The PDK used here is ASAP7 with modified .lib files: the timing, capacitance and power values were changed, while the .lef, .gds and wire RC files are unchanged. All results below are for the modified .lib, and differ from what the original PDK gives.

## src/rtl/led_toggle_pkg.sv

```systemverilog
// rtl/led_toggle_pkg.sv - state encoding and LED decode for the two-press LED toggle FSM
package led_toggle_pkg;

   typedef enum logic [2:0] {
      ST_IDLE = 3'd0,
      ST_S0   = 3'd1,
      ST_S1   = 3'd2,
      ST_ON   = 3'd3,
      ST_F0   = 3'd4,
      ST_F1   = 3'd5
   } state_t;

   // LED is lit in every state of the turn-off half of the sequence
   function automatic logic led_on(input state_t s);
      return (s == ST_ON) || (s == ST_F0) || (s == ST_F1);
   endfunction

endpackage

```

## src/rtl/led_toggle_fsm.sv

```systemverilog
// rtl/led_toggle_fsm.sv - Moore FSM: two C presses light the LED, two B presses clear it, A aborts
module led_toggle_fsm
   import led_toggle_pkg::*;
(
   input  logic CLK,
   input  logic RST,
   input  logic A,
   input  logic B,
   input  logic C,
   output logic LED
);

   state_t r_state;
   state_t w_next;

   always_ff @(posedge CLK) begin
      if (RST) begin
         r_state <= ST_IDLE;
      end else begin
         r_state <= w_next;
      end
   end

   always_comb begin
      w_next = ST_IDLE;
      if (A) begin
         w_next = ST_IDLE;
      end else begin
         case (r_state)
            ST_IDLE: w_next = C ? ST_S0 : ST_IDLE;
            ST_S0:   w_next = C ? ST_S0 : ST_S1;
            ST_S1:   w_next = C ? ST_ON : ST_S1;
            ST_ON:   w_next = B ? ST_F0 : ST_ON;
            ST_F0:   w_next = B ? ST_F0 : ST_F1;
            ST_F1:   w_next = B ? ST_IDLE : ST_F1;
            // unused encodings recover to IDLE
            default: w_next = ST_IDLE;
         endcase
      end
   end

   assign LED = led_on(r_state);

endmodule

```

## config.mk

```make
export PLATFORM = asap7
export DESIGN_NAME = led_toggle_fsm
export DESIGN_NICKNAME = d
export VERILOG_FILES = /design/src/rtl/led_toggle_pkg.sv /design/src/rtl/led_toggle_fsm.sv
export SDC_FILE = /design/constraint.sdc
export NUM_CORES = 1
export LEC_CHECK = 0
export BUFFER_PORTS_ARGS = -buffer_cell BUFx4_ASAP7_75t_R
export CAP_MARGIN = 20
export CORE_AREA = 1 1 5.1 5.3
export CORNER = WC
export DETAILED_ROUTE_END_ITERATION = 10
export DIE_AREA = 0 0 6.1 6.3
export GPL_ROUTABILITY_DRIVEN = 0
export RECOVER_POWER = 25
export SLEW_MARGIN = 20
export SYNTH_ARGS = -nofsm -noshare
export SYNTH_HDL_FRONTEND = slang
export SYNTH_SLANG_ARGS = --single-unit
export WC_NLDM_LIB_FILES = /design/modified/asap7sc7p5t_AO_RVT_SS_nldm_211120.lib /design/modified/asap7sc7p5t_INVBUF_RVT_SS_nldm_220122.lib /design/modified/asap7sc7p5t_OA_RVT_SS_nldm_211120.lib /design/modified/asap7sc7p5t_SIMPLE_RVT_SS_nldm_211120.lib /design/modified/asap7sc7p5t_SEQ_RVT_SS_nldm_220123.lib
```

## constraint.sdc

```tcl
# times in ps, capacitances in fF
create_clock -name CLK -period 515 [get_ports CLK]
set_input_delay 51.5 -clock CLK [delete_from_list [all_inputs] [get_ports CLK]]
set_output_delay 51.5 -clock CLK [all_outputs]
set_load 5 [all_outputs]
```

## asap7_excerpts/config.mk

```make
# Some lines of asap7/config.mk
# The design's config.mk overrides what is set with ?=.
export DONT_USE_CELLS          = *x1p*_ASAP7* *xp*_ASAP7*
export DONT_USE_CELLS          += SDF* ICG*
export MIN_ROUTING_LAYER       ?= M2
export MIN_CLK_ROUTING_LAYER   ?= M4
export MAX_ROUTING_LAYER       ?= M7
```

## asap7_excerpts/tech.lef

```lef
# Some lines of asap7/lef/asap7_tech_1x_201209.lef
LAYER M1
  TYPE ROUTING ;
  DIRECTION VERTICAL ;
  PITCH 0.036 ;
  WIDTH 0.018 ;
END M1
LAYER M2
  TYPE ROUTING ;
  DIRECTION HORIZONTAL ;
  WIDTH 0.018 ;
  PITCH 0.045 0.036 ;
END M2
LAYER M3
  TYPE ROUTING ;
  DIRECTION VERTICAL ;
  PITCH 0.036 ;
  WIDTH 0.018 ;
END M3
LAYER M4
  TYPE ROUTING ;
  DIRECTION HORIZONTAL ;
  PITCH 0.048 ;
  WIDTH 0.024 ;
END M4
LAYER M5
  TYPE ROUTING ;
  DIRECTION VERTICAL ;
  PITCH 0.048 ;
  WIDTH 0.024 ;
END M5
LAYER M6
  TYPE ROUTING ;
  DIRECTION HORIZONTAL ;
  PITCH 0.064 ;
  WIDTH 0.032 ;
END M6
LAYER M7
  TYPE ROUTING ;
  DIRECTION VERTICAL ;
  PITCH 0.064 ;
  WIDTH 0.032 ;
  TYPE ROUTING ;
  DIRECTION VERTICAL ;
END M7
# Some lines of asap7/lef/asap7sc7p5t_28_R_1x_220121a.lef
SITE asap7sc7p5t
  CLASS CORE ;
  SIZE 0.054 BY 0.270 ;
END asap7sc7p5t
```

## asap7_excerpts/setRC.tcl

```tcl
# Some lines of asap7/setRC.tcl
# kohm/um and fF/um, for estimates until the routed wires are extracted.
set_layer_rc -layer M2 -resistance 4.62311E-02 -capacitance 1.84542E-01
set_layer_rc -layer M3 -resistance 3.63251E-02 -capacitance 1.53955E-01
set_layer_rc -layer M4 -resistance 2.03083E-02 -capacitance 1.89434E-01
set_layer_rc -layer M5 -resistance 1.93005E-02 -capacitance 1.71593E-01
set_layer_rc -layer M6 -resistance 1.18619E-02 -capacitance 1.76146E-01
set_layer_rc -layer M7 -resistance 1.25311E-02 -capacitance 1.47030E-01
set_wire_rc -signal -resistance 3.23151E-02 -capacitance 1.73323E-01
set_wire_rc -clock -resistance 5.13971E-02 -capacitance 1.44549E-01
```

## asap7_excerpts/modified/cells.lib

```liberty
/* modified .lib: these are not the original PDK's values */
/* Excerpt of the modified library that the flow read. Cells: for some kinds of gate, the type with
   the most instances after synthesis. It also covers part of the worst setup path after layout.
   Delay tables are given for some arcs of that path, cut to the rows and columns near its slews and
   loads. Where several tables fit an arc's edges, the slowest sets its delay; tables that set no
   delay on this path are left out. The other tables are samples, cut to their first index points.
   Units and nominal conditions, the same in each file, are given once. Other cells, attributes and
   tables are omitted. */
/* /design/modified/asap7sc7p5t_AO_RVT_SS_nldm_211120.lib (modified) */
library (asap7sc7p5t_AO_RVT_SS_nldm_211120) {
  delay_model : table_lookup;
  capacitive_load_unit (1,ff);
  leakage_power_unit : "1pW";
  time_unit : "1ps";
  voltage_unit : "1V";
  input_threshold_pct_fall : 50;
  input_threshold_pct_rise : 50;
  nom_voltage : 0.63;
  output_threshold_pct_fall : 50;
  output_threshold_pct_rise : 50;
  slew_lower_threshold_pct_fall : 10;
  slew_lower_threshold_pct_rise : 10;
  slew_upper_threshold_pct_fall : 90;
  slew_upper_threshold_pct_rise : 90;
  lu_table_template (delay_template_7x7_x1) {
    variable_1 : input_net_transition;
    variable_2 : total_output_net_capacitance;
  }
  cell (AO21x1_ASAP7_75t_R) {
    area : 0.08748;
    leakage_power () {
      value : 893.519;
    }
    pin (Y) {
      direction : output;
      function : "(A1 * A2) + (B)";
      timing () {
        related_pin : "B";
        timing_sense : positive_unate;
        timing_type : combinational;
        when : "(!A1 * A2)";
        cell_fall (delay_template_7x7_x1) {
          index_1 ("10, 20");
          index_2 ("0.72, 1.44");
          values ( \
            "46.2302, 52.7929", \
            "49.559, 56.138" \
          );
        }
      }
    }
    pin (A1) {
      direction : input;
      capacitance : 0.493926;
    }
    pin (A2) {
      direction : input;
      capacitance : 0.507122;
    }
    pin (B) {
      direction : input;
      capacitance : 0.507975;
    }
  }
}
/* /design/modified/asap7sc7p5t_INVBUF_RVT_SS_nldm_220122.lib (modified) */
library (asap7sc7p5t_INVBUF_RVT_SS_nldm_211120) {
  lu_table_template (delay_template_7x7_x1) {
    variable_1 : input_net_transition;
    variable_2 : total_output_net_capacitance;
  }
  power_lut_template (power_template_7x7_x1) {
    variable_1 : input_transition_time;
    variable_2 : total_output_net_capacitance;
  }
  cell (BUFx3_ASAP7_75t_R) {
    area : 0.08748;
    leakage_power () {
      value : 1725.6;
    }
    pin (Y) {
      direction : output;
      function : "A";
    }
    pin (A) {
      direction : input;
      capacitance : 0.446657;
    }
  }
  cell (BUFx4_ASAP7_75t_R) {
    area : 0.10206;
    pin (Y) {
      direction : output;
      function : "A";
      timing () {
        related_pin : "A";
        timing_sense : positive_unate;
        timing_type : combinational;
        cell_fall (delay_template_7x7_x1) {
          index_1 ("10, 20, 40");
          index_2 ("2.88, 5.76");
          values ( \
            "50.4461, 57.2168", \
            "54.7152, 61.4981", \
            "63.8245, 70.5356" \
          );
        }
      }
    }
    pin (A) {
      direction : input;
      capacitance : 0.388653;
    }
  }
  cell (INVx1_ASAP7_75t_R) {
    area : 0.04374;
    leakage_power () {
      value : 523.297;
    }
    pin (Y) {
      direction : output;
      function : "!A";
      timing () {
        related_pin : "A";
        timing_sense : negative_unate;
        timing_type : combinational;
        cell_fall (delay_template_7x7_x1) {
          index_1 ("40, 80, 160");
          index_2 ("0.72, 1.44, 2.88");
          values ( \
            "21.7351, 28.4755, 38.6283", \
            "29.3118, 39.0284, 53.2736", \
            "39.6653, 53.0825, 72.7118" \
          );
        }
      }
      internal_power () {
        related_pin : "A";
        rise_power (power_template_7x7_x1) {
          index_1 ("5, 10, 20");
          index_2 ("0.72, 1.44, 2.88");
          values ( \
            "0.17354, 0.176219, 0.178123", \
            "0.168579, 0.172398, 0.174643", \
            "0.162895, 0.165535, 0.168348" \
          );
        }
      }
    }
    pin (A) {
      direction : input;
      capacitance : 0.503526;
    }
  }
}
/* /design/modified/asap7sc7p5t_OA_RVT_SS_nldm_211120.lib (modified) */
library (asap7sc7p5t_OA_RVT_SS_nldm_211120) {
  lu_table_template (delay_template_7x7_x1) {
    variable_1 : input_net_transition;
    variable_2 : total_output_net_capacitance;
  }
  power_lut_template (power_template_7x7_x1) {
    variable_1 : input_transition_time;
    variable_2 : total_output_net_capacitance;
  }
  cell (OA21x2_ASAP7_75t_R) {
    area : 0.10206;
    leakage_power () {
      value : 1023.23;
    }
    pin (Y) {
      direction : output;
      function : "(A1 * B) + (A2 * B)";
      timing () {
        related_pin : "A1";
        timing_sense : positive_unate;
        timing_type : combinational;
        cell_rise (delay_template_7x7_x1) {
          index_1 ("5, 10");
          index_2 ("1.44, 2.88, 5.76");
          values ( \
            "24.7618, 29.5196, 37.8238", \
            "26.0173, 30.7817, 39.0886" \
          );
        }
      }
      internal_power () {
        related_pin : "B";
        when : "(!A1 * A2)";
        rise_power (power_template_7x7_x1) {
          index_1 ("5, 10");
          index_2 ("1.44, 2.88");
          values ( \
            "0.278061, 0.290276", \
            "0.274171, 0.285955" \
          );
        }
      }
    }
    pin (A1) {
      direction : input;
      capacitance : 0.482225;
    }
    pin (A2) {
      direction : input;
      capacitance : 0.510349;
    }
    pin (B) {
      direction : input;
      capacitance : 0.499712;
    }
  }
}
/* /design/modified/asap7sc7p5t_SIMPLE_RVT_SS_nldm_211120.lib (modified) */
library (asap7sc7p5t_SIMPLE_RVT_SS_nldm_211120) {
  lu_table_template (delay_template_7x7_x1) {
    variable_1 : input_net_transition;
    variable_2 : total_output_net_capacitance;
  }
  cell (AND2x2_ASAP7_75t_R) {
    area : 0.08748;
    leakage_power () {
      value : 1942.28;
    }
    pin (Y) {
      direction : output;
      function : "(A * B)";
    }
    pin (A) {
      direction : input;
      capacitance : 0.478821;
    }
    pin (B) {
      direction : input;
      capacitance : 0.524715;
    }
  }
  cell (AND3x1_ASAP7_75t_R) {
    area : 0.08748;
    pin (Y) {
      direction : output;
      function : "(A * B * C)";
      timing () {
        related_pin : "B";
        timing_sense : positive_unate;
        timing_type : combinational;
        cell_fall (delay_template_7x7_x1) {
          index_1 ("40, 80");
          index_2 ("0.72, 1.44, 2.88");
          values ( \
            "32.2624, 36.3068, 43.5105", \
            "40.3846, 44.6148, 52.0452" \
          );
        }
      }
    }
    pin (A) {
      direction : input;
      capacitance : 0.587075;
    }
    pin (B) {
      direction : input;
      capacitance : 0.546912;
    }
    pin (C) {
      direction : input;
      capacitance : 0.546067;
    }
  }
  cell (NOR2x1_ASAP7_75t_R) {
    area : 0.08748;
    leakage_power () {
      value : 933.246;
    }
    pin (Y) {
      direction : output;
      function : "(!A * !B)";
      timing () {
        related_pin : "A";
        timing_sense : negative_unate;
        timing_type : combinational;
        cell_rise (delay_template_7x7_x1) {
          index_1 ("5, 10");
          index_2 ("0.72, 1.44");
          values ( \
            "10.7374, 14.318", \
            "11.9941, 15.6013" \
          );
        }
      }
    }
    pin (A) {
      direction : input;
      capacitance : 0.761566;
    }
    pin (B) {
      direction : input;
      capacitance : 0.77408;
    }
  }
  cell (OR3x1_ASAP7_75t_R) {
    area : 0.08748;
    leakage_power () {
      value : 576.835;
    }
    pin (Y) {
      direction : output;
      function : "(A) + (B) + (C)";
      timing () {
        related_pin : "A";
        timing_sense : positive_unate;
        timing_type : combinational;
        cell_rise (delay_template_7x7_x1) {
          index_1 ("5, 10");
          index_2 ("0.72, 1.44, 2.88");
          values ( \
            "16.1707, 20.2673, 28.1172", \
            "17.6366, 21.7534, 29.6403" \
          );
        }
      }
    }
    pin (A) {
      direction : input;
      capacitance : 0.450327;
    }
    pin (B) {
      direction : input;
      capacitance : 0.41894;
    }
    pin (C) {
      direction : input;
      capacitance : 0.419368;
    }
  }
}
/* /design/modified/asap7sc7p5t_SEQ_RVT_SS_nldm_220123.lib (modified) */
library (asap7sc7p5t_SEQ_RVT_SS_nldm_220123) {
  lu_table_template (delay_template_7x7) {
    variable_1 : input_net_transition;
    variable_2 : total_output_net_capacitance;
  }
  power_lut_template (passive_power_template_7x1) {
    variable_1 : input_transition_time;
  }
  cell (DFFHQNx1_ASAP7_75t_R) {
    area : 0.2916;
    leakage_power () {
      value : 1353.74;
    }
    pin (QN) {
      direction : output;
      function : "IQN";
      timing () {
        related_pin : "CLK";
        timing_sense : non_unate;
        timing_type : rising_edge;
        cell_rise (delay_template_7x7) {
          index_1 ("10, 20");
          index_2 ("2.88, 5.76");
          values ( \
            "124.471, 153.388", \
            "129.499, 158.428" \
          );
        }
      }
    }
    pin (CLK) {
      direction : input;
      capacitance : 0.513634;
      internal_power () {
        when : "(!D * !QN)";
        fall_power (passive_power_template_7x1) {
          index_1 ("5, 10, 20");
          values ( \
            "0.776239, 0.772622, 0.765575" \
          );
        }
      }
    }
    pin (D) {
      direction : input;
      capacitance : 0.603435;
    }
    ff (IQN,IQNN) {
      clocked_on : "CLK";
      next_state : "!D";
    }
  }
}
```

# results with the modified .lib
Use of the excerpt's cells after synthesis
- cells by type (cell ; count ; area (um2)):
    INVx1 ; 5 ; 0.219
    DFFHQNx1 ; 3 ; 0.875
    OA21x2 ; 3 ; 0.306
    AND2x2 ; 2 ; 0.175
    AND3x1 ; 2 ; 0.175
    AO21x1 ; 2 ; 0.175
    BUFx3 ; 1 ; 0.087
    NOR2x1 ; 1 ; 0.087
    OR3x1 ; 1 ; 0.087
    types not in the excerpt (4) ; 4 ; 0.467
    all cells ; 24 ; 2.654

Slew, load and delay along the final worst setup path
Loads are pin plus wire capacitance. Wire resistance can move a delay away from a plain table lookup.
- kind: register to output
- launch clock arrival: 60.5 ps
- arc by arc (cell ; pins ; edge in and out ; input wire delay (ps) ; slew at the input (ps) ; fanout ; load (fF) ; arc delay (ps) ; arrival at the output (ps)):
    DFFHQNx1 ; CLK -> QN ; rise -> rise ; 0.0 ; 18.6 ; 6 ; 3.48 ; 134.7 ; 195.3
    INVx1 ; A -> Y ; rise -> fall ; 0.2 ; 93.1 ; 3 ; 1.90 ; 46.1 ; 241.5
    AND3x1 ; B -> Y ; fall -> fall ; 0.2 ; 50.9 ; 1 ; 0.58 ; 33.6 ; 275.3
    AO21x1 ; B -> Y ; fall -> fall ; 0.0 ; 12.9 ; 1 ; 0.45 ; 44.8 ; 320.2
    BUFx4 ; A -> Y ; fall -> fall ; 0.0 ; 20.9 ; 1 ; 5.09 ; 60.1 ; 380.3
- arrival: 380.7 ps
- data required time: 463.5 ps
- setup slack: 82.8 ps

# results with the modified .lib
==> flow_summary.json <==
{
  "cp.arrival_ps": 381,
  "powerDensity_nw_per_um2": 5590,
  "hpwl_microns": 39.8,
  "tns_ps": 0,
  "skew_ps": 2.18,
  "vias": 229,
  "status": "finished clean",
  "regMostFlops": "r_state",
  "setup_viol": 0,
  "slew_viol_final": 0,
  "fmax_mhz": 2310,
  "synth_cell_types": 13,
  "syn_area_per_cell_sq_um": 0.111,
  "diodes": 0,
  "r2r-start": "r_state[2]",
  "period_share_pct": 83.9,
  "tightest_slew_ps": 93.1,
  "wl_m3_microns": 16,
  "wl_per_cell_microns": 0.790,
  "syn_nets": 29,
  "place_area_sq_um": 3.95,
  "die_area_sq_um": 38.4,
  "p_sw_uw": 3.71,
  "fillers": 91,
  "die_w_microns": 6.10,
  "clock_path_buffers": 2,
  "seq_power_share_pct": 42.3,
  "synth_seq_cells": 3,
  "top_layer": "M5",
  "synthCells": 24,
  "clk_pin_slew_ps": 19,
  "reg2regPathDepth": 3,
  "relSlewSlack_pct": 70.9,
  "combPwrFrac_pct": 11.8,
  "numCtsBuffers": 3,
  "synth_area_leaders": "DFFHQNx1 (33%), OA21x2 (12%), INVx1 (8.2%)",
  "drc": 0,
  "finalHoldViolations": 0,
  "path_max_fanout": 6,
  "cap_violations": 0,
  "cts_max_level": 1,
  "whs_path_depth": 3,
  "mostFrequentLayoutCell": "INVx1",
  "worstPathRequired_ps": 464,
  "cts_resized": 0,
  "grtUsageTotal_pct": 1.94,
  "switching_share_pct": 15.8,
  "rows": 15,
  "r2r-end": "r_state[0]",
  "ff2ff_setup_slack_ps": 204,
  "start_util_pct": 16.2,
  "largest_register_ffs": 3,
  "layout.nets": 38,
  "clock_sinks": 3,
  "synth_top_area_cell": "DFFHQNx1",
  "ys_seq_area_share_pct": 33.0,
  "drt_iter0_drc": 4,
  "utilization_pct": 25.7,
  "wl_microns": 49,
  "core_area_sq_um": 16.4,
  "cts_root_buf": "BUFx2",
  "ios": 6,
  "clk_latency_ps": 61,
  "cts_setup_buffers": 0,
  "synth-warning-count": 1,
  "rsz0062_at_grt": "false",
  "drt-m2-wl_microns": 21,
  "hold_class": "in2reg",
  "synth_top_area_share_pct": 33.0,
  "fin_area_sq_um": 4.21,
  "die_height_microns": 6.30,
  "cts_tree": "done",
  "port_buffers": 5,
  "grt_pass1_vias": 205,
  "ir_drop_uv": 622,
  "postRouteAntennaNets": 0,
  "drive_gt1_share_pct": 46.9,
  "path_class": "reg2out",
  "area_growth_pct": 58.8,
  "first_pass_iters": 2,
  "hp-start": "RST",
  "cts_hold_buf": 0,
  "period_minus_slack_ps": 432,
  "grt_pass1_wl_microns": 81,
  "grt_max_degree": 7,
  "endpoint_kind": "output pin",
  "overflow": 0,
  "final_cell_mix": "INVx1 (6), BUFx4 (5), OA21x2 (3), BUFx2 (3), DFFHQNx1 (3)",
  "netlist_area_sq_um": 2.65,
  "p_clk_share_pct": 45.9,
  "start_kind": "flip-flop",
  "m4_length_microns": 9,
  "intPower_uw": 19.8,
  "reg_top3": "r_state (3)",
  "min_to": "r_state[2]",
  "leakage_uw": 0.0277,
  "viasPerCell": 3.69
}
## cell families after synthesis
family          count (synthesis)  synth area share (%)
compound gates                  8                  31.3
simple gates                    7                  24.2
buf+inv                         6                  11.5
flops                           3                  33.0
## power groups by stage
stage	sequential, uW	combinational, uW	clock (uW)
after global routing	9.96	2.89	11.4
after global placement	10.2	2.77	0
after floorplan	10.2	1.83	0
final	9.95	2.77	10.8
after detailed placement	10.2	2.78	0
after CTS	9.94	2.79	11.0
## synth_stat cells (all sizes together)
library cell,n
INV,5
DFFHQN,3
OA21,3
AND2,2
AND3,2
AO21,2
AND4,1
AO32,1
BUF,1
NOR2,1
OA211,1
OAI21,1
OR3,1
## critical path, cell delays in order, from the launching register on
cell      delay [ps]
DFFHQNx1         135
INVx1             46
AND3x1            34
AO21x1            45
BUFx4             60
## worst max-delay path by stage
| stage | startpoint | end | slack, ps | cells past startpoint |
|---|---|---|---|---|
| after global placement | r_state[1] | LED | 157 | 4 |
| after CTS | r_state[1] | LED | 82 | 4 |
| final | r_state[1] | LED | 83 | 4 |
| after detailed placement | r_state[1] | LED | 154 | 4 |
| after floorplan | r_state[1] | LED | 182 | 3 |
| after global routing | r_state[1] | LED | 68 | 4 |
## routing by layer
layer / GRT usage [%] / vias up
M7: 0 / -
M6: 0 / 0
M5: 1.96 / 0
M4: 2.29 / 5
M3: 2.12 / 18
M2: 3.78 / 109
M1: - / 97
## layout make-up
class / count / area, sq um / share of cell area, %
multi-input combinational: 15 / 1.47 / 34.9
sequential: 3 / 0.875 / 20.8
tap: 30 / 0.875 / 20.8
timing repair buffer: 5 / 0.510 / 12.1
clock buffer: 3 / 0.219 / 5.19
inverter: 5 / 0.219 / 5.19
clock inverter: 1 / 0.0437 / 1.04
## metrics by stage
| stage | instances | hold slack [ps] | power [uW] | setup slack, ps |
|---|---|---|---|---|
| final | 62 | 29.7 | 23.5 | 82.8 |
| after global routing | 62 | 27.1 | 24.2 | 68.3 |
| after CTS | 62 | 28.7 | 23.7 | 82.4 |
| after detailed placement | 58 | 98.2 | 13.0 | 154 |
| after global placement | 58 | 98.3 | 13.0 | 157 |
| after floorplan | 24 | 58.2 | 12.0 | 182 |
(Power assumes the default switching activity.)
